===== config.mk =====
export PLATFORM = ihp-sg13g2
export DESIGN_NAME = fir_sym_sequencer
export DESIGN_NICKNAME = d
export VERILOG_FILES = /design/src/rtl/fir_sym_sequencer.sv
export SDC_FILE = /design/constraint.sdc
export NUM_CORES = 1
export LEC_CHECK = 0
export BUFFER_PORTS_ARGS = -buffer_cell sg13g2_buf_2
export CAP_MARGIN = 20
export CORE_MARGIN = 25
export CORE_UTILIZATION = 46
export DETAILED_ROUTE_END_ITERATION = 16
export PLACE_DENSITY = 0.77
export SYNTH_ARGS = -nofsm -noshare
export SYNTH_HDL_FRONTEND = slang
export SYNTH_SLANG_ARGS = --single-unit

===== constraint.sdc =====
create_clock -name clk -period 8.34 [get_ports clk]
set_input_delay 0 -clock clk [delete_from_list [all_inputs] [get_ports clk]]
set_output_delay 0 -clock clk [all_outputs]
set_load 0.01 [all_outputs]

===== src/rtl/fir_sym_sequencer.sv =====
// rtl/fir_sym_sequencer.sv - sequencer for a time-shared symmetric-FIR pre-add/multiply element
// Holds the delay line and coefficient RAM, issues one tap pair per cycle, accumulates products.
module fir_sym_sequencer #(
  parameter int DATA_BITS   = 16,
  parameter int COEF_BITS   = 16,
  parameter int TAPS        = 16,
  parameter int EXTEND_BITS = 5,
  parameter int OUT_BITS    = DATA_BITS + COEF_BITS + EXTEND_BITS,
  localparam int PAIRS      = (TAPS + 1) / 2,
  localparam int CA_BITS    = (PAIRS > 1) ? $clog2(PAIRS) : 1
) (
  input  logic                 clk,
  input  logic                 rst,
  input  logic                 s_valid,
  output logic                 s_ready,
  input  logic [DATA_BITS-1:0] s_data,
  input  logic                 coef_we,
  input  logic [CA_BITS-1:0]   coef_addr,
  input  logic [COEF_BITS-1:0] coef_wdata,
  output logic                 mac_en,
  output logic [DATA_BITS-1:0] mac_a,
  output logic [DATA_BITS-1:0] mac_b,
  output logic [COEF_BITS-1:0] mac_coef,
  input  logic [OUT_BITS-1:0]  mac_prod,
  input  logic                 mac_vld,
  output logic                 m_valid,
  input  logic                 m_ready,
  output logic [OUT_BITS-1:0]  m_data
);

  localparam int PTR_BITS = $clog2(TAPS);
  localparam int CNT_BITS = $clog2(PAIRS + 1);
  localparam bit ODD      = (TAPS % 2) == 1;

  localparam logic [PTR_BITS:0]   TAPS_W   = (PTR_BITS + 1)'(TAPS);
  localparam logic [PTR_BITS:0]   ONE_W    = (PTR_BITS + 1)'(1);
  localparam logic [PTR_BITS-1:0] LAST_PTR = PTR_BITS'(TAPS - 1);
  localparam logic [CNT_BITS-1:0] LAST_P   = CNT_BITS'(PAIRS - 1);
  localparam logic [CNT_BITS-1:0] PAIRS_C  = CNT_BITS'(PAIRS);

  typedef enum logic [1:0] {IDLE, ISSUE, DRAIN, OUT} state_t;

  state_t               state;
  logic [DATA_BITS-1:0] dline [0:TAPS-1];
  logic [COEF_BITS-1:0] coef  [0:PAIRS-1];
  logic [PTR_BITS-1:0]  wr_ptr;
  logic [PTR_BITS-1:0]  newest;
  logic [CNT_BITS-1:0]  p_cnt;
  logic [CNT_BITS-1:0]  ret_cnt;
  logic [OUT_BITS-1:0]  acc;

  logic                 take_prod;
  logic [OUT_BITS-1:0]  acc_next;
  logic [CNT_BITS-1:0]  ret_next;
  logic [PTR_BITS:0]    p_ext;
  logic [PTR_BITS:0]    a_sum;
  logic [PTR_BITS:0]    b_sum;
  logic [PTR_BITS-1:0]  a_idx;
  logic [PTR_BITS-1:0]  b_idx;

  // Products are only meaningful while a sample is in flight.
  always_comb begin
    take_prod = mac_vld && (state == ISSUE || state == DRAIN);
    acc_next  = acc;
    ret_next  = ret_cnt;
    if (take_prod) begin
      acc_next = acc + mac_prod;
      ret_next = ret_cnt + CNT_BITS'(1);
    end
  end

  // x[n-p] sits p slots behind newest; x[n-(TAPS-1-p)] sits p+1 slots ahead of it.
  always_comb begin
    p_ext = (PTR_BITS + 1)'(p_cnt);
    a_sum = {1'b0, newest} + TAPS_W - p_ext;
    if (a_sum >= TAPS_W) a_sum = a_sum - TAPS_W;
    b_sum = {1'b0, newest} + p_ext + ONE_W;
    if (b_sum >= TAPS_W) b_sum = b_sum - TAPS_W;
    a_idx = a_sum[PTR_BITS-1:0];
    b_idx = b_sum[PTR_BITS-1:0];
  end

  always_comb begin
    mac_en   = 1'b0;
    mac_a    = '0;
    mac_b    = '0;
    mac_coef = '0;
    if (state == ISSUE) begin
      mac_en   = 1'b1;
      mac_a    = dline[a_idx];
      mac_coef = coef[p_cnt[CA_BITS-1:0]];
      if (!(ODD && p_cnt == LAST_P)) mac_b = dline[b_idx];
    end
  end

  always_ff @(posedge clk or posedge rst) begin
    if (rst) begin
      state   <= IDLE;
      s_ready <= 1'b1;
      m_valid <= 1'b0;
      m_data  <= '0;
      wr_ptr  <= '0;
      newest  <= '0;
      p_cnt   <= '0;
      ret_cnt <= '0;
      acc     <= '0;
      for (int i = 0; i < TAPS; i++) dline[i] <= '0;
      for (int i = 0; i < PAIRS; i++) coef[i] <= '0;
    end else begin
      // Out-of-range addresses match no entry and are dropped.
      if (coef_we && (state == IDLE || state == OUT)) begin
        for (int i = 0; i < PAIRS; i++)
          if (coef_addr == CA_BITS'(i)) coef[i] <= coef_wdata;
      end

      case (state)
        IDLE: begin
          if (s_valid) begin
            dline[wr_ptr] <= s_data;
            newest        <= wr_ptr;
            wr_ptr        <= (wr_ptr == LAST_PTR) ? '0 : wr_ptr + PTR_BITS'(1);
            acc           <= '0;
            p_cnt         <= '0;
            ret_cnt       <= '0;
            s_ready       <= 1'b0;
            state         <= ISSUE;
          end
        end
        ISSUE: begin
          acc     <= acc_next;
          ret_cnt <= ret_next;
          if (p_cnt == LAST_P) state <= DRAIN;
          else                 p_cnt <= p_cnt + CNT_BITS'(1);
        end
        DRAIN: begin
          acc     <= acc_next;
          ret_cnt <= ret_next;
          if (ret_next >= PAIRS_C) begin
            m_valid <= 1'b1;
            m_data  <= acc_next;
            state   <= OUT;
          end
        end
        OUT: begin
          if (m_ready) begin
            m_valid <= 1'b0;
            m_data  <= '0;
            s_ready <= 1'b1;
            state   <= IDLE;
          end
        end
        default: state <= IDLE;
      endcase
    end
  end

endmodule


===== ihp-sg13g2_excerpts/config.mk =====
# Some lines of ihp-sg13g2/config.mk
# A value set with ?= is a default, which the design's own settings replace.
export DONT_USE_CELLS += \
sg13g2_lgcp_1 \
sg13g2_sighold \
sg13g2_slgcp_1 \
sg13g2_dfrbp_2
export MIN_ROUTING_LAYER    ?= Metal2
export MAX_ROUTING_LAYER    ?= Metal5

===== ihp-sg13g2_excerpts/tech.lef =====
# Some lines of ihp-sg13g2/lef/sg13g2_tech.lef
LAYER Metal1
  TYPE ROUTING ;
  DIRECTION HORIZONTAL ;
  PITCH 0.42 ;
  WIDTH 0.16 ;
END Metal1
LAYER Metal2
  TYPE ROUTING ;
  DIRECTION VERTICAL ;
  PITCH 0.48 ;
  WIDTH 0.20 ;
END Metal2
LAYER Metal3
  TYPE ROUTING ;
  DIRECTION HORIZONTAL ;
  PITCH 0.42 ;
  WIDTH 0.20 ;
END Metal3
LAYER Metal4
  TYPE ROUTING ;
  DIRECTION VERTICAL ;
  PITCH 0.48 ;
  WIDTH 0.20 ;
END Metal4
LAYER Metal5
  TYPE ROUTING ;
  DIRECTION HORIZONTAL ;
  PITCH 0.42 ;
  WIDTH 0.20 ;
END Metal5
# Some lines of ihp-sg13g2/lef/sg13g2_stdcell.lef
SITE CoreSite
  CLASS CORE ;
  SIZE 0.48 BY 3.78 ;
END CoreSite

===== ihp-sg13g2_excerpts/setRC.tcl =====
# Some lines of ihp-sg13g2/setRC.tcl
# Resistance in kohm and capacitance in pF, per um of wire. Final timing uses extracted values instead.
set_layer_rc -layer Metal2 -resistance 2.53519E-03 -capacitance 1.69121E-04
set_layer_rc -layer Metal3 -resistance 1.54329E-03 -capacitance 1.82832E-04
set_layer_rc -layer Metal4 -resistance 6.31424E-04 -capacitance 1.66454E-04
set_layer_rc -layer Metal5 -resistance 6.84051E-04 -capacitance 8.57431E-05
set_wire_rc -signal -resistance 2.07259E-03 -capacitance 1.73072E-04
set_wire_rc -clock -resistance 2.48603E-03 -capacitance 1.44812E-04

===== ihp-sg13g2_excerpts/cells.lib =====
/* An excerpt, not the whole library; the values are those that the flow read. Cells: for some kinds
   of gate, the type with the most instances after synthesis of run 1. Some cells of the worst setup
   path after synthesis of run 1 are included. Delay tables are given for some arcs of that path,
   cut to the rows and columns near its slews and loads. Of an arc's conditions, only those that set
   its delay on the path are kept. The other tables are samples, cut to their first index points.
   Everything else is left out. */
/* ihp-sg13g2/lib/sg13g2_stdcell_typ_1p20V_25C.lib */
library (sg13g2_stdcell_typ_1p20V_25C) {
  delay_model : table_lookup;
  capacitive_load_unit (1,pf);
  leakage_power_unit : "1pW";
  time_unit : "1ns";
  voltage_unit : "1V";
  nom_temperature : 25;
  nom_voltage : 1.2;
  operating_conditions (sg13g2_stdcell_typ_1p20V_25C) {
    process : 1;
    temperature : 25;
    voltage : 1.2;
  }
  lu_table_template (TIMING_DELAY_7x7ds1) {
    variable_1 : input_net_transition;
    variable_2 : total_output_net_capacitance;
  }
  power_lut_template (passive_POWER_7x1ds1) {
    variable_1 : input_transition_time;
  }
  cell (sg13g2_a221oi_1) {
    area : 14.5152;
    pin (Y) {
      direction : "output";
      function : "!((A1*A2)+(B1*B2)+C1)";
      timing () {
        related_pin : "B2";
        timing_sense : negative_unate;
        timing_type : combinational;
        when : "(A1 * !A2 * B1 * !C1)";
        cell_fall (TIMING_DELAY_7x7ds1) {
          index_1 ("0.0186, 0.0966");
          index_2 ("0.001, 0.0234");
          values ( \
            "0.0498867, 0.144557", \
            "0.0800068, 0.18212" \
          );
        }
      }
    }
    pin (A1) {
      direction : "input";
      capacitance : 0.00296655;
    }
    pin (A2) {
      direction : "input";
      capacitance : 0.00300247;
    }
    pin (B1) {
      direction : "input";
      capacitance : 0.00292453;
    }
    pin (B2) {
      direction : "input";
      capacitance : 0.00302059;
    }
    pin (C1) {
      direction : "input";
      capacitance : 0.0028559;
    }
  }
  cell (sg13g2_and3_1) {
    area : 12.7008;
    pin (X) {
      direction : "output";
      function : "(A*B*C)";
      timing () {
        related_pin : "B";
        timing_sense : positive_unate;
        timing_type : combinational;
        cell_fall (TIMING_DELAY_7x7ds1) {
          index_1 ("0.0966, 0.174");
          index_2 ("0.001, 0.0234");
          values ( \
            "0.102498, 0.161188", \
            "0.126763, 0.187159" \
          );
        }
      }
    }
    pin (A) {
      direction : "input";
      capacitance : 0.00253572;
    }
    pin (B) {
      direction : "input";
      capacitance : 0.00251441;
    }
    pin (C) {
      direction : "input";
      capacitance : 0.00252248;
    }
  }
  cell (sg13g2_buf_1) {
    area : 7.2576;
    cell_leakage_power : 110.317;
    pin (X) {
      direction : "output";
      function : "A";
    }
    pin (A) {
      direction : "input";
      capacitance : 0.00226339;
    }
  }
  cell (sg13g2_buf_2) {
    area : 9.072;
    pin (X) {
      direction : "output";
      function : "A";
      timing () {
        related_pin : "A";
        timing_sense : positive_unate;
        timing_type : combinational;
        cell_fall (TIMING_DELAY_7x7ds1) {
          index_1 ("0.0186, 0.0966");
          index_2 ("0.001, 0.0468");
          values ( \
            "0.0610477, 0.122568", \
            "0.0973287, 0.160149" \
          );
        }
      }
    }
    pin (A) {
      direction : "input";
      capacitance : 0.00261926;
    }
  }
  cell (sg13g2_dfrbpq_1) {
    area : 48.9888;
    cell_leakage_power : 510.516;
    pin (Q) {
      direction : "output";
      function : "IQ";
    }
    pin (CLK) {
      direction : "input";
      capacitance : 0.00276968;
      internal_power () {
        rise_power (passive_POWER_7x1ds1) {
          index_1 ("0.0186, 0.0966");
          values ( \
            "0.0110468, 0.0106605" \
          );
        }
      }
    }
    pin (D) {
      direction : "input";
      capacitance : 0.00141962;
    }
    pin (RESET_B) {
      direction : "input";
      capacitance : 0.00508666;
    }
    ff (IQ,IQN) {
      clear : "RESET_B'";
      clocked_on : "CLK";
      next_state : "D";
    }
  }
  cell (sg13g2_mux2_1) {
    area : 18.144;
    cell_leakage_power : 246.339;
    pin (X) {
      direction : "output";
      function : "(!S*A0)+(S*A1)";
    }
    pin (A0) {
      direction : "input";
      capacitance : 0.00278055;
    }
    pin (A1) {
      direction : "input";
      capacitance : 0.00288461;
    }
    pin (S) {
      direction : "input";
      capacitance : 0.00505031;
    }
  }
  cell (sg13g2_nand3_1) {
    area : 9.072;
    pin (Y) {
      direction : "output";
      function : "!(A*B*C)";
      timing () {
        related_pin : "B";
        timing_sense : negative_unate;
        timing_type : combinational;
        cell_fall (TIMING_DELAY_7x7ds1) {
          index_1 ("0.0186, 0.0966, 0.174");
          index_2 ("0.001, 0.0234");
          values ( \
            "0.0533148, 0.188643", \
            "0.0793009, 0.223065", \
            "0.0964369, 0.254611" \
          );
        }
      }
    }
    pin (A) {
      direction : "input";
      capacitance : 0.00287977;
    }
    pin (B) {
      direction : "input";
      capacitance : 0.00300949;
    }
    pin (C) {
      direction : "input";
      capacitance : 0.00297917;
    }
  }
}

=== Use of the excerpt's cells after synthesis of run 1 ===
{| class="wikitable"
|+ Instances and area
! library cell !! number !! area (µm²)
|-
| dfrbpq_1 || 478 || 23416.6
|-
| mux2_1 || 396 || 7185.0
|-
| buf_1 || 239 || 1734.6
|-
| nand3_1 || 82 || 743.9
|-
| buf_2 || 30 || 272.2
|-
| a221oi_1 || 15 || 217.7
|-
| and3_1 || 7 || 88.9
|-
| types not in the excerpt (32) || 956 || 14750.7
|-
| total || 2203 || 48409.7
|}

=== Worst setup path after synthesis of run 1, arc by arc ===
OpenSTA, ideal clock, no wires.

* Kind: flip-flop to flip-flop
* Clock arrival at the launching flip-flop: 0.0000 ns

{| class="wikitable"
|+ Arc by arc
! library cell !! arc !! transitions !! input transition (ns) !! load (pF) !! arc delay (ns) !! arrival at the output (ns)
|-
| dfrbpq_1 || CLK->Q || rise->rise || 0.0000 || 0.0173 || 0.1948 || 0.1948
|-
| buf_16 || A->X || rise->rise || 0.0798 || 0.0211 || 0.0896 || 0.2844
|-
| a21o_1 || A2->X || rise->rise || 0.0222 || 0.0062 || 0.1025 || 0.3869
|-
| a221oi_1 || B2->Y || rise->fall || 0.0406 || 0.0036 || 0.0694 || 0.4563
|-
| buf_4 || A->X || fall->fall || 0.0759 || 0.0146 || 0.0995 || 0.5558
|-
| or2_1 || A->X || fall->fall || 0.0282 || 0.0030 || 0.1020 || 0.6577
|-
| a221oi_1 || B2->Y || fall->rise || 0.0283 || 0.0039 || 0.1364 || 0.7942
|-
| buf_4 || A->X || rise->rise || 0.1181 || 0.0172 || 0.1343 || 0.9284
|-
| a21o_1 || A2->X || rise->rise || 0.0386 || 0.0027 || 0.0984 || 1.0269
|-
| buf_2 || A->X || rise->rise || 0.0279 || 0.0119 || 0.0772 || 1.1041
|-
| a21o_2 || A1->X || rise->rise || 0.0364 || 0.0093 || 0.1090 || 1.2132
|-
| nand4_1 || D->Y || rise->fall || 0.0384 || 0.0054 || 0.1244 || 1.3376
|-
| and3_1 || B->X || fall->fall || 0.1023 || 0.0036 || 0.1110 || 1.4486
|-
| buf_4 || A->X || fall->fall || 0.0255 || 0.0176 || 0.0772 || 1.5258
|-
| o21ai_1 || A1->Y || fall->rise || 0.0287 || 0.0031 || 0.0854 || 1.6112
|-
| nand3_1 || B->Y || rise->fall || 0.0735 || 0.0026 || 0.0816 || 1.6928
|-
| buf_2 || A->X || fall->fall || 0.0531 || 0.0116 || 0.0914 || 1.7842
|-
| a221oi_1 || B1->Y || fall->rise || 0.0321 || 0.0023 || 0.1115 || 1.8956
|-
| nand2b_1 || A_N->Y || rise->rise || 0.1021 || 0.0014 || 0.0881 || 1.9838
|}

* Arrival: 1.9838 ns
* Data required time: 8.2216 ns
* Slack: 6.2378 ns

==> impl_metrics.toml, run 1 <==
[status]
outcome = "complete, but fails checks"
violations = "max-fanout violations"

[route]
wl_metal3_mm = 42.9
top_layer_used = "Metal5"
wirelength_mm = 99.2
drcViolationCount = 0
post_drt_wl_per_cell_microns = 39.8
route.layer.metal2.wl_mm = 52.9
drt_iter0_drc = 1173
postRouteAntennaNets = 0
via_per_inst = 7.51
dr.pass1.iters = 5
metal4WireLength_mm = 3.39
via_count = 18700

[global_routing]
grt_pass1_vias = 19500
grt_overflow = 0
grt_usage = 0.0905
grt_max_degree = 17
antenna_found_initial = 0
grt_pass1_wl_mm = 150

[logic_synthesis]
seq_area_frac_synth = 0.484
post-synth-top-area-fraction = 0.484
synth-seq-cells = 478
syn_nets = 2281
synth_cell_type_count = 39
yosysWarnings = 1
synthCells = 2203
synth.area.top_cells = "dfrbpq_1 (48%), mux4_1 (15%), mux2_1 (15%)"
dominantRegCellSynth = "dfrbpq_1"
yosysTopAreaCell = "dfrbpq_1"
synth.cell_area_sq_um = 48400
avgSynthCellArea_sq_um = 22.0

[finish]
area_delta_synth_final_pct = 11.6
layout-drive-gt1-share = 0.105
final_area_sq_um = 54000
n_antenna_cell = 0
layout.nets = 2569
fill_cells = 5292
stdcell_count = 2494

[critical_path]
endpoint = "m_data[6]$_DFFE_PP0P_"
critPathMaxFanout = 8
cp-start-kind = "flip-flop"
end_kind = "flip-flop"
r2r-start = "state[1]$_DFFE_PP0P_"
cp_data_required_time_ns = 8.53
worst-r2r-cell-count = 16
crit_type = "flip-flop to flip-flop"
r2r_slack_ns = 5.12
r2r_end = "m_data[6]$_DFFE_PP0P_"
worstPathArrival_ns = 3.41
crit_start = "state[1]$_DFFE_PP0P_"

[clock_tree]
clock_path_buffers = 3
cts.clk_slew.worst_paths_ns = 0.03
post_cts_resized = 0
root_buffer = "buf_16"
h-tree-depth = 4
cts.sinks = 478
numCtsBuffers = 77
cts_tree = "done"
clk_latency_ns = 0.33

[sta]
period_needed_ns = 3.22
slew_violations = 0
fmax_mhz = 311
slew_headroom = 0.664
finalHoldViolCount = 0
fin_tns_setup_ns = 0
finalCritPeriodShare = 0.386
setup_viol_count_final = 0
rsz0062_at_grt = "false"
drv_fanout = 1
tightest_slew_ns = 0.843
clock_skew_ns = 0.0118
fin_ws_ns = 5.12

[floorplan]
chipHeight_microns = 374
initial_core_util = 0.466
tap_cells = 0
dieArea_sq_um = 140000
coreArea_sq_um = 104000
rows = 85
io_pins = 166
die_x_microns = 374

[power_and_ir_drop]
swShare = 0.246
p_seq_frac = 0.424
p_leak_nw = 3540
clockPowerShare = 0.196
p_comb_frac = 0.380
p_per_area_nw_per_um2 = 200
vdd_ir_drop_max_mv = 2.46
intPower_mw = 8.14
power.switching_mw = 2.66

[placed_design]
dp.cells = 2366
dp_slack_ns = 5.22
gp_congestion = 0.518
dp_hpwl_mm = 74.2
placed_area_sq_um = 49600
io_buffers = 165

[job]
drv_cap = 0

[hold_path]
hp-class = "primary input to flip-flop"
hold_start = "mac_prod[28]"
-- stage by stage --
stage          power (mW)  hold slack, ns   util
6_report             10.8          0.0562  0.520
5_1_grt              11.2          0.0140  0.520
4_1_cts              10.8         0.00142  0.520
3_5_place_dp         8.65           0.208  0.477
3_3_place_gp         8.52           0.205  0.477
2_1_floorplan        7.99           0.154      -
-- Yosys cell counts (19+ instances only) --
cell type,number
a21o_1,19
a21oi_1,81
and2_1,48
buf_1,239
buf_2,30
dfrbpq_1,478
inv_1,40
mux2_1,396
mux4_1,192
nand2_1,105
nand2b_1,39
nand3_1,82
nor2_1,76
nor3_1,25
o21ai_1,119
xnor2_1,64
xor2_1,29
-- layout make-up --
class,count,area (sq um),share of cell area
Sequential cell,478,23400,0.433
Multi-Input combinational cell,1395,22400,0.414
Timing Repair Buffer,499,4340,0.0803
Clock buffer,81,3670,0.0680
Inverter,40,218,0.00403
Clock inverter,1,7.26,0.000134
-- sequential cells by signal (all words and copies together), names as in the netlist --
register / flops
newest: 4
s_ready: 1
m_valid: 1
state: 2
m_data: 37
acc: 37
wr_ptr: 4
coef: 128
p_cnt: 4
ret_cnt: 4
dline: 256
-- routing by layer --
layer,vias to the layer above,track usage
Metal1,9083,-
Metal2,9169,0.228
Metal3,485,0.141
Metal4,2,0.00216
Metal5,-,0
-- timing repair --
item | in CTS | in global routing
endpoints found under the hold margin | 222 | 3
setup buffers | 0 | 0
endpoints found under the setup margin | 0 | 0
hold buffers | 45 | 1
-- worst min-delay path by stage --
stage / endpoint / slack (ns) / depth (start not counted)
2_1_floorplan: state[0]$_DFFE_PP0P_ / 0.15 / 2
3_3_place_gp: dline[249]$_DFFE_PP0P_ / 0.21 / 2
3_5_place_dp: dline[249]$_DFFE_PP0P_ / 0.21 / 2
4_1_cts: acc[28]$_DFFE_PP0P_ / 0.001 / 4
5_1_grt: acc[28]$_DFFE_PP0P_ / 0.01 / 4
6_report: acc[28]$_DFFE_PP0P_ / 0.06 / 4
-- cell usage in the layout, fill, tap and decap left out, types with 2 or more instances in the layout --
master / instances
xnor2_1: 64
nor2_1: 76
buf_2: 165
a21oi_1: 81
and4_1: 2
inv_1: 40
a221oi_1: 15
buf_1: 288
o21ai_1: 119
nor2_2: 2
nand3_1: 82
or3_1: 7
a22oi_1: 9
or2_1: 18
a21o_1: 19
buf_16: 81
dfrbpq_1: 478
xor2_1: 29
nor4_1: 9
mux4_1: 192
and3_1: 7
nand4_1: 17
and2_1: 48
dlygate4sd3_1: 46
nor2b_1: 16
nand2_2: 2
a21oi_2: 3
nor3_1: 25
nand2_1: 105
nand2b_1: 39
mux2_1: 396
nor4_2: 4
nand3b_1: 4
-- worst max-delay path: stages (launching register included) --
cell	delay [ns]
dfrbpq_1	0.20
nand2b_1	0.21
inv_1	0.17
nor2_1	0.13
nor2_1	0.37
nand4_1	0.21
xor2_1	0.17
nand2b_1	0.17
buf_1	0.21
buf_1	0.22
buf_1	0.19
buf_1	0.15
buf_1	0.14
buf_1	0.15
buf_1	0.18
nand3_1	0.13
o21ai_1	0.06
-- logic make-up (layout without fill, tap and decap cells) --
logic type,after synthesis,after routing,synth area share
mux,588,588,0.300
simple gates,467,467,0.0849
xor+xnor,93,93,0.0279
compound gates,247,247,0.0502
buf+inv,330,621,0.0538
flops,478,478,0.484
-- power groups by stage --
stage	logic [mW]	clock network, mW	registers (mW)
floorplan	3.48	0	4.51
global placement	3.97	0	4.55
detailed placement	4.05	0	4.59
CTS	4.09	2.13	4.57
global route	4.33	2.21	4.64
finish	4.11	2.12	4.58
Power figures use the tool's default switching activity.
==> run 2, diff against run 1 <==
Settings changed: PLACE_DENSITY 0.77 to 0.75.
Clock period 8.34 ns to 2.99 ns, I/O delays scaled along.
==> run 2 against run 1 <==
Compared with the run above:
- setup slack got worse by 4.6 ns
- non-clock buffer count rose by 15
- critical path type is now flip-flop to primary output
- final area rose by 0.27%
- combinational power rose to 2.8 times the previous value
- clock skew rose by 0.0087 ns
- critical endpoint is now mac_a[5]
- clock power rose to 2.8 times the previous value
- final cell count rose by 0.60%
- the flow still finishes with violations (max-fanout violations)
- register-to-register slack got worse by 4.6 ns
- wire length rose by 1.2%
- total power rose to 2.8 times the previous value
==> impl_metrics.toml, run 2 (synthesis gave the netlist of run 1 again) <==
[clock_tree]
postCtsHoldBufs = 37
h-tree-depth = 4
post_cts_resized = 0
clk_latency_ns = 0.33
root_buffer = "buf_16"
numCtsBuffers = 77
cts_tree = "done"
cts.sinks = 478
clock_path_buffers = 3
cts.clk_slew.worst_paths_ns = 0.02
post_cts.repair.setup_buffers = 0

[finish]
final_cell_mix = "dfrbpq_1 (478), mux2_1 (396), buf_1 (279), mux4_1 (192), buf_2 (192)"
layout-drive-gt1-share = 0.118
largest_reg_flops = 256
area_delta_synth_final_pct = 11.9
reg_top3 = "dline (256), coef (128)"
n_antenna_cell = 0
final_common_cell = "dfrbpq_1"
layout.nets = 2584
regMostFlops = "dline"

[critical_path]
cp_slowest_cell = "xor2_1"
critPathMaxFanout = 8
crit_type = "flip-flop to primary output"
worstPathArrival_ns = 2.51
cp-start-kind = "flip-flop"
end_kind = "primary output"
cpPeakStageDelay_ns = 0.50
crit_chain = "nor2b_1 -> xor2_1 -> buf_1 -> buf_1 -> mux4_1 -> mux4_1 -> and2_1 -> buf_2"
cp_data_required_time_ns = 2.99
worst-r2r-cell-count = 12

[job]
drv_cap = 0

[hold_path]
hp-class = "primary input to flip-flop"
worstHoldPathCells = 4

[floorplan]
initial_core_util = 0.466
rows = 85
die_x_microns = 374
coreArea_sq_um = 104000
io_pins = 166
chipHeight_microns = 374
tap_cells = 0
dieArea_sq_um = 140000

[route]
drt_iter0_drc = 1135
via_count = 18800
postRouteAntennaNets = 0
dr.pass1.iters = 5
via_per_inst = 7.51
post_drt_wl_per_cell_microns = 40.0
drcViolationCount = 0
wirelength_mm = 100

[global_routing]
antenna_found_initial = 0
grt_pass1_vias = 19400
grt_pass1_wl_mm = 151
top_usage_layer = "Metal2"
metal3_usage = 0.142
grt_use_metal4 = 0.000890
grt_usage = 0.0908
grtUsagemetal2 = 0.229
grt_max_degree = 17
grt_overflow = 0

[placed_design]
gp_congestion = 0.513
dp_hpwl_mm = 74.3
dp_slack_ns = 0.608
io_buffers = 165

[sta]
slew_violations = 0
finalHoldViolCount = 0
period_needed_ns = 2.51
finalCritPeriodShare = 0.839
setup_viol_count_final = 0
fin_tns_setup_ns = 0
slew_headroom = 0.675
rsz0062_at_grt = "false"
drv_fanout = 1
tightest_slew_ns = 0.815
fmax_mhz = 398
clock_skew_ns = 0.0204
fin_ws_ns = 0.481

[status]
outcome = "complete, but fails checks"
violations = "max-fanout violations"

[power_and_ir_drop]
p_leak_nw = 3530
p_per_area_nw_per_um2 = 561
vdd_ir_drop_max_mv = 9.51
## run 2: cell type report
class | count | area, sq um
clock buffer | 81 | 3670
timing repair buffer | 514 | 4480
sequential | 478 | 23400
multi-input combinational | 1395 | 22400
fill | 5284 | 49800
inverter | 40 | 223
clock inverter | 1 | 7.26
## run 2: worst paths after layout
| path | from | end | slack [ns] |
|---|---|---|---|
| worst min-delay path | mac_prod[21] | acc[21]$_DFFE_PP0P_ | 0.06 |
| worst min register to register | m_data[8]$_DFFE_PP0P_ | m_data[8]$_DFFE_PP0P_ | 0.29 |
| worst max-delay path | p_cnt[0]$_DFFE_PP0P_ | mac_a[5] | 0.48 |
| min in group asynchronous | rst | coef[112]$_DFFE_PP0P_ | 0.33 |
| max in group asynchronous | rst | coef[116]$_DFFE_PP0P_ | 1.52 |
| worst max register to register | acc[0]$_DFFE_PP0P_ | acc[35]$_DFFE_PP0P_ | 0.52 |
## run 2: worst max-delay path: cells and delay by family, from the launching register on
family / cells / cell delay [ns]
xor+xnor: 1 / 0.50
buf+inv: 3 / 0.73
flops: 1 / 0.26
mux: 2 / 0.41
simple gates: 2 / 0.29
## run 2: per-stage QoR
step	power (mW)	util	instance area, sq um	hold slack [ns]	std cells
5_1_grt	31.4	0.521	54200	0.00854	2509
6_report	30.4	0.521	54200	0.0566	2509
4_1_cts	30.3	0.521	54200	0.00510	2508
2_1_floorplan	22.1	-	48400	0.154	2203
3_3_place_gp	24.0	0.480	49900	0.202	2389
3_5_place_dp	24.3	0.480	49900	0.205	2389
## run 2: power by group
part | internal (mW) | switching [mW]
clock | 3.93 | 1.98
sequential | 11.7 | 1.07
combinational | 7.21 | 4.49
## run 2: metal layers
metal   vias to the layer above  routed length (microns)
Metal1                     9119                        -
Metal4                       15                     3180
Metal5                        -                       83
Metal3                      498                    43800
Metal2                     9203                    53400
==> run 3, diff against run 2 <==
Settings changed: ABC_AREA from default to 1.
Clock period 2.99 ns to 2.51 ns, I/O delays scaled along.
==> run 3 against run 2 <==
Compared with the run above:
- non-clock buffer count up 187
- setup slack worse by 0.30 ns
- total power up 30%
- largest cell class unchanged
- the flow still finishes with violations (max-fanout violations)
- sequential power up 24%
==> impl_metrics.toml, run 3 <==
[floorplan]
die_x_microns = 375
tap_cells = 0
rows = 85
coreArea_sq_um = 104000
dieArea_sq_um = 141000
io_pins = 166
chipHeight_microns = 375
initial_core_util = 0.466

[hold_path]
worstHoldPathCells = 3
min_to = "dline[243]$_DFFE_PP0P_"
hold_start = "s_data[3]"
hp-class = "primary input to flip-flop"

[sta]
fmax_mhz = 428
clock_skew_ns = 0.00944
drv_fanout = 1
setup_viol_count_final = 0
finalCritPeriodShare = 0.930
rsz0062_at_grt = "true"
finalHoldViolCount = 0
fin_tns_setup_ns = 0
slew_violations = 0
slew_headroom = 0.775
hold_ws_ns = 0.0421
tightest_slew_ns = 0.564
period_needed_ns = 2.33

[placed_design]
gp_congestion = 0.497
dp_hpwl_mm = 84.1
io_buffers = 165
dp.cells = 3739

[logic_synthesis]
post-synth-top-area-fraction = 0.482
yosysTopAreaCell = "dfrbpq_1"
synth_cell_type_count = 33
seq_area_frac_synth = 0.482
synth_most_common_cell = "o21ai_1"
avgSynthCellArea_sq_um = 14.3
yosysWarnings = 1
syn_nets = 3465
netlist_top_cells_count = "o21ai_1 (741), nand2_1 (619), dfrbpq_1 (478), buf_1 (278), inv_1 (231)"
synthCells = 3387
synth.cell_area_sq_um = 48600
synth.area.top_cells = "dfrbpq_1 (48%), o21ai_1 (14%), nand2_1 (9.2%)"
dominantRegCellSynth = "dfrbpq_1"
synth-seq-cells = 478

[critical_path]
worst-r2r-cell-count = 34
cp_common_cell = "nand2_2"
critPathMaxFanout = 4
worstPathArrival_ns = 2.55
end_kind = "flip-flop"
r2r_slack_ns = 0.18
cp_data_required_time_ns = 2.72
r2r-start = "acc[1]$_DFFE_PP0P_"
cp-start-kind = "flip-flop"
r2r_end = "acc[36]$_DFFE_PP0P_"
cp_slowest_cell = "dfrbpq_2"
cpPeakStageDelay_ns = 0.20
crit_type = "flip-flop to flip-flop"

[finish]
final_common_cell = "o21ai_1"
stdcell_count = 3882
final_cell_mix = "o21ai_1 (741), nand2_1 (618), dfrbpq_1 (475), buf_1 (428), inv_1 (230)"
layout-drive-gt1-share = 0.0953
reg_top3 = "dline (256), coef (128)"
layout.nets = 3957
fin_util = 0.540
regMostFlops = "dline"
largest_reg_flops = 256
area_delta_synth_final_pct = 15.8
n_antenna_cell = 0

[route]
metal4WireLength_mm = 5.74
via_count = 24800
top_layer_used = "Metal5"
drt_iter0_drc = 1723
postRouteAntennaNets = 0
via_per_inst = 6.39
post_drt_wl_per_cell_microns = 28.2
route.layer.metal2.wl_mm = 56.1
drcViolationCount = 0
wirelength_mm = 109
dr.pass1.iters = 5
wl_metal3_mm = 47.5

[global_routing]
grt_overflow = 0
grt_pass1_wl_mm = 166
grt_usage = 0.0986
antenna_found_initial = 0
grt_max_degree = 17
grt_pass1_vias = 23800

[clock_tree]
clock_path_buffers = 3
numCtsBuffers = 77
cts_tree = "done"
cts.clk_slew.worst_paths_ns = 0.03
root_buffer = "buf_16"
h-tree-depth = 4
cts.sinks = 478
clk_latency_ns = 0.33

[status]
outcome = "complete, but fails checks"
violations = "max-fanout violations"

[power_and_ir_drop]
power_mw = 39.4
vdd_ir_drop_max_mv = 28.0
p_per_area_nw_per_um2 = 700
p_leak_nw = 3350

[job]
drv_cap = 0
run 3: cell count changes after synthesis, sizes merged, moves of 105 or more:
cell,previous run,this run
inv,40,237
nand2,107,659
mux2,396,96
mux4,192,0
a21oi,84,189
nor2b,16,136
o21ai,119,741
run 3: worst max-delay path by stage:
stage                     startpoint                endpoint  slack, ns  depth (start not counted)
2_1_floorplan                    rst      acc[0]$_DFFE_PP0P_       0.25                          1
3_3_place_gp      acc[0]$_DFFE_PP0P_  m_data[33]$_DFFE_PP0P_       0.18                         28
3_5_place_dp      acc[0]$_DFFE_PP0P_     acc[33]$_DFFE_PP0P_       0.13                         28
4_1_cts        newest[1]$_DFFE_PP0P_                mac_b[1]       0.03                         10
5_1_grt           acc[1]$_DFFE_PP0P_     acc[35]$_DFFE_PP0P_      -0.08                         30
6_report          acc[1]$_DFFE_PP0P_     acc[36]$_DFFE_PP0P_       0.18                         34
run 3: per-layer routing:
metal | GRT usage | up-vias
Metal1 | - | 12500
Metal5 | 0 | -
Metal2 | 0.244 | 11500
Metal3 | 0.155 | 745
Metal4 | 0.00405 | 8
run 3: logic make-up after synthesis:
| logic type | count (synthesis) | share of synthesized area |
|---|---|---|
| muxes | 96 | 0.0358 |
| buffers and inverters | 525 | 0.0715 |
| and+or+nand+nor | 1262 | 0.211 |
| DFF | 478 | 0.482 |
| AOI/OAI and AO/OA | 982 | 0.187 |
| xor gates and xnor gates | 44 | 0.0131 |
run 3: layout make-up:
| class | instances | area (sq um) |
|---|---|---|
| clock buffers | 81 | 3670 |
| clock inverters | 1 | 7.26 |
| fillers | 5767 | 48000 |
| inverters | 237 | 1320 |
| multi-input cells | 2384 | 21700 |
| flip-flops and latches | 478 | 23400 |
| repair buffers | 701 | 6150 |
run 3: critical path: cells and delay by family (launching register included):
| family | cells | cell delay [ns] |
|---|---|---|
| compound gates | 1 | 0.13 |
| buf+inv | 1 | 0.09 |
| flops | 1 | 0.20 |
| simple gates | 32 | 1.81 |
run 3: power by group:
| part | total (mW) | switching (mW) | internal [mW] |
|---|---|---|---|
| Clock | 7.06 | 2.37 | 4.69 |
| Combinational | 16.4 | 10.1 | 6.33 |
| Sequential | 15.9 | 1.28 | 14.6 |
| Total | 39.4 | 13.7 | 25.7 |
run 3: metrics by stage:
stage	worst slack (ns)	area, sq um
finish	0.176	56300
global placement	0.182	51800
floorplan	0.248	48600
CTS	0.0290	56100
detailed placement	0.126	51800
global route	-0.0824	56300
run 3: repair_timing:
action	in CTS	in global routing
setup endpoints to repair	0	33
gates resized for setup	0	4
endpoints found under the hold margin	168	0
hold buffers	39	0
setup buffers	0	22
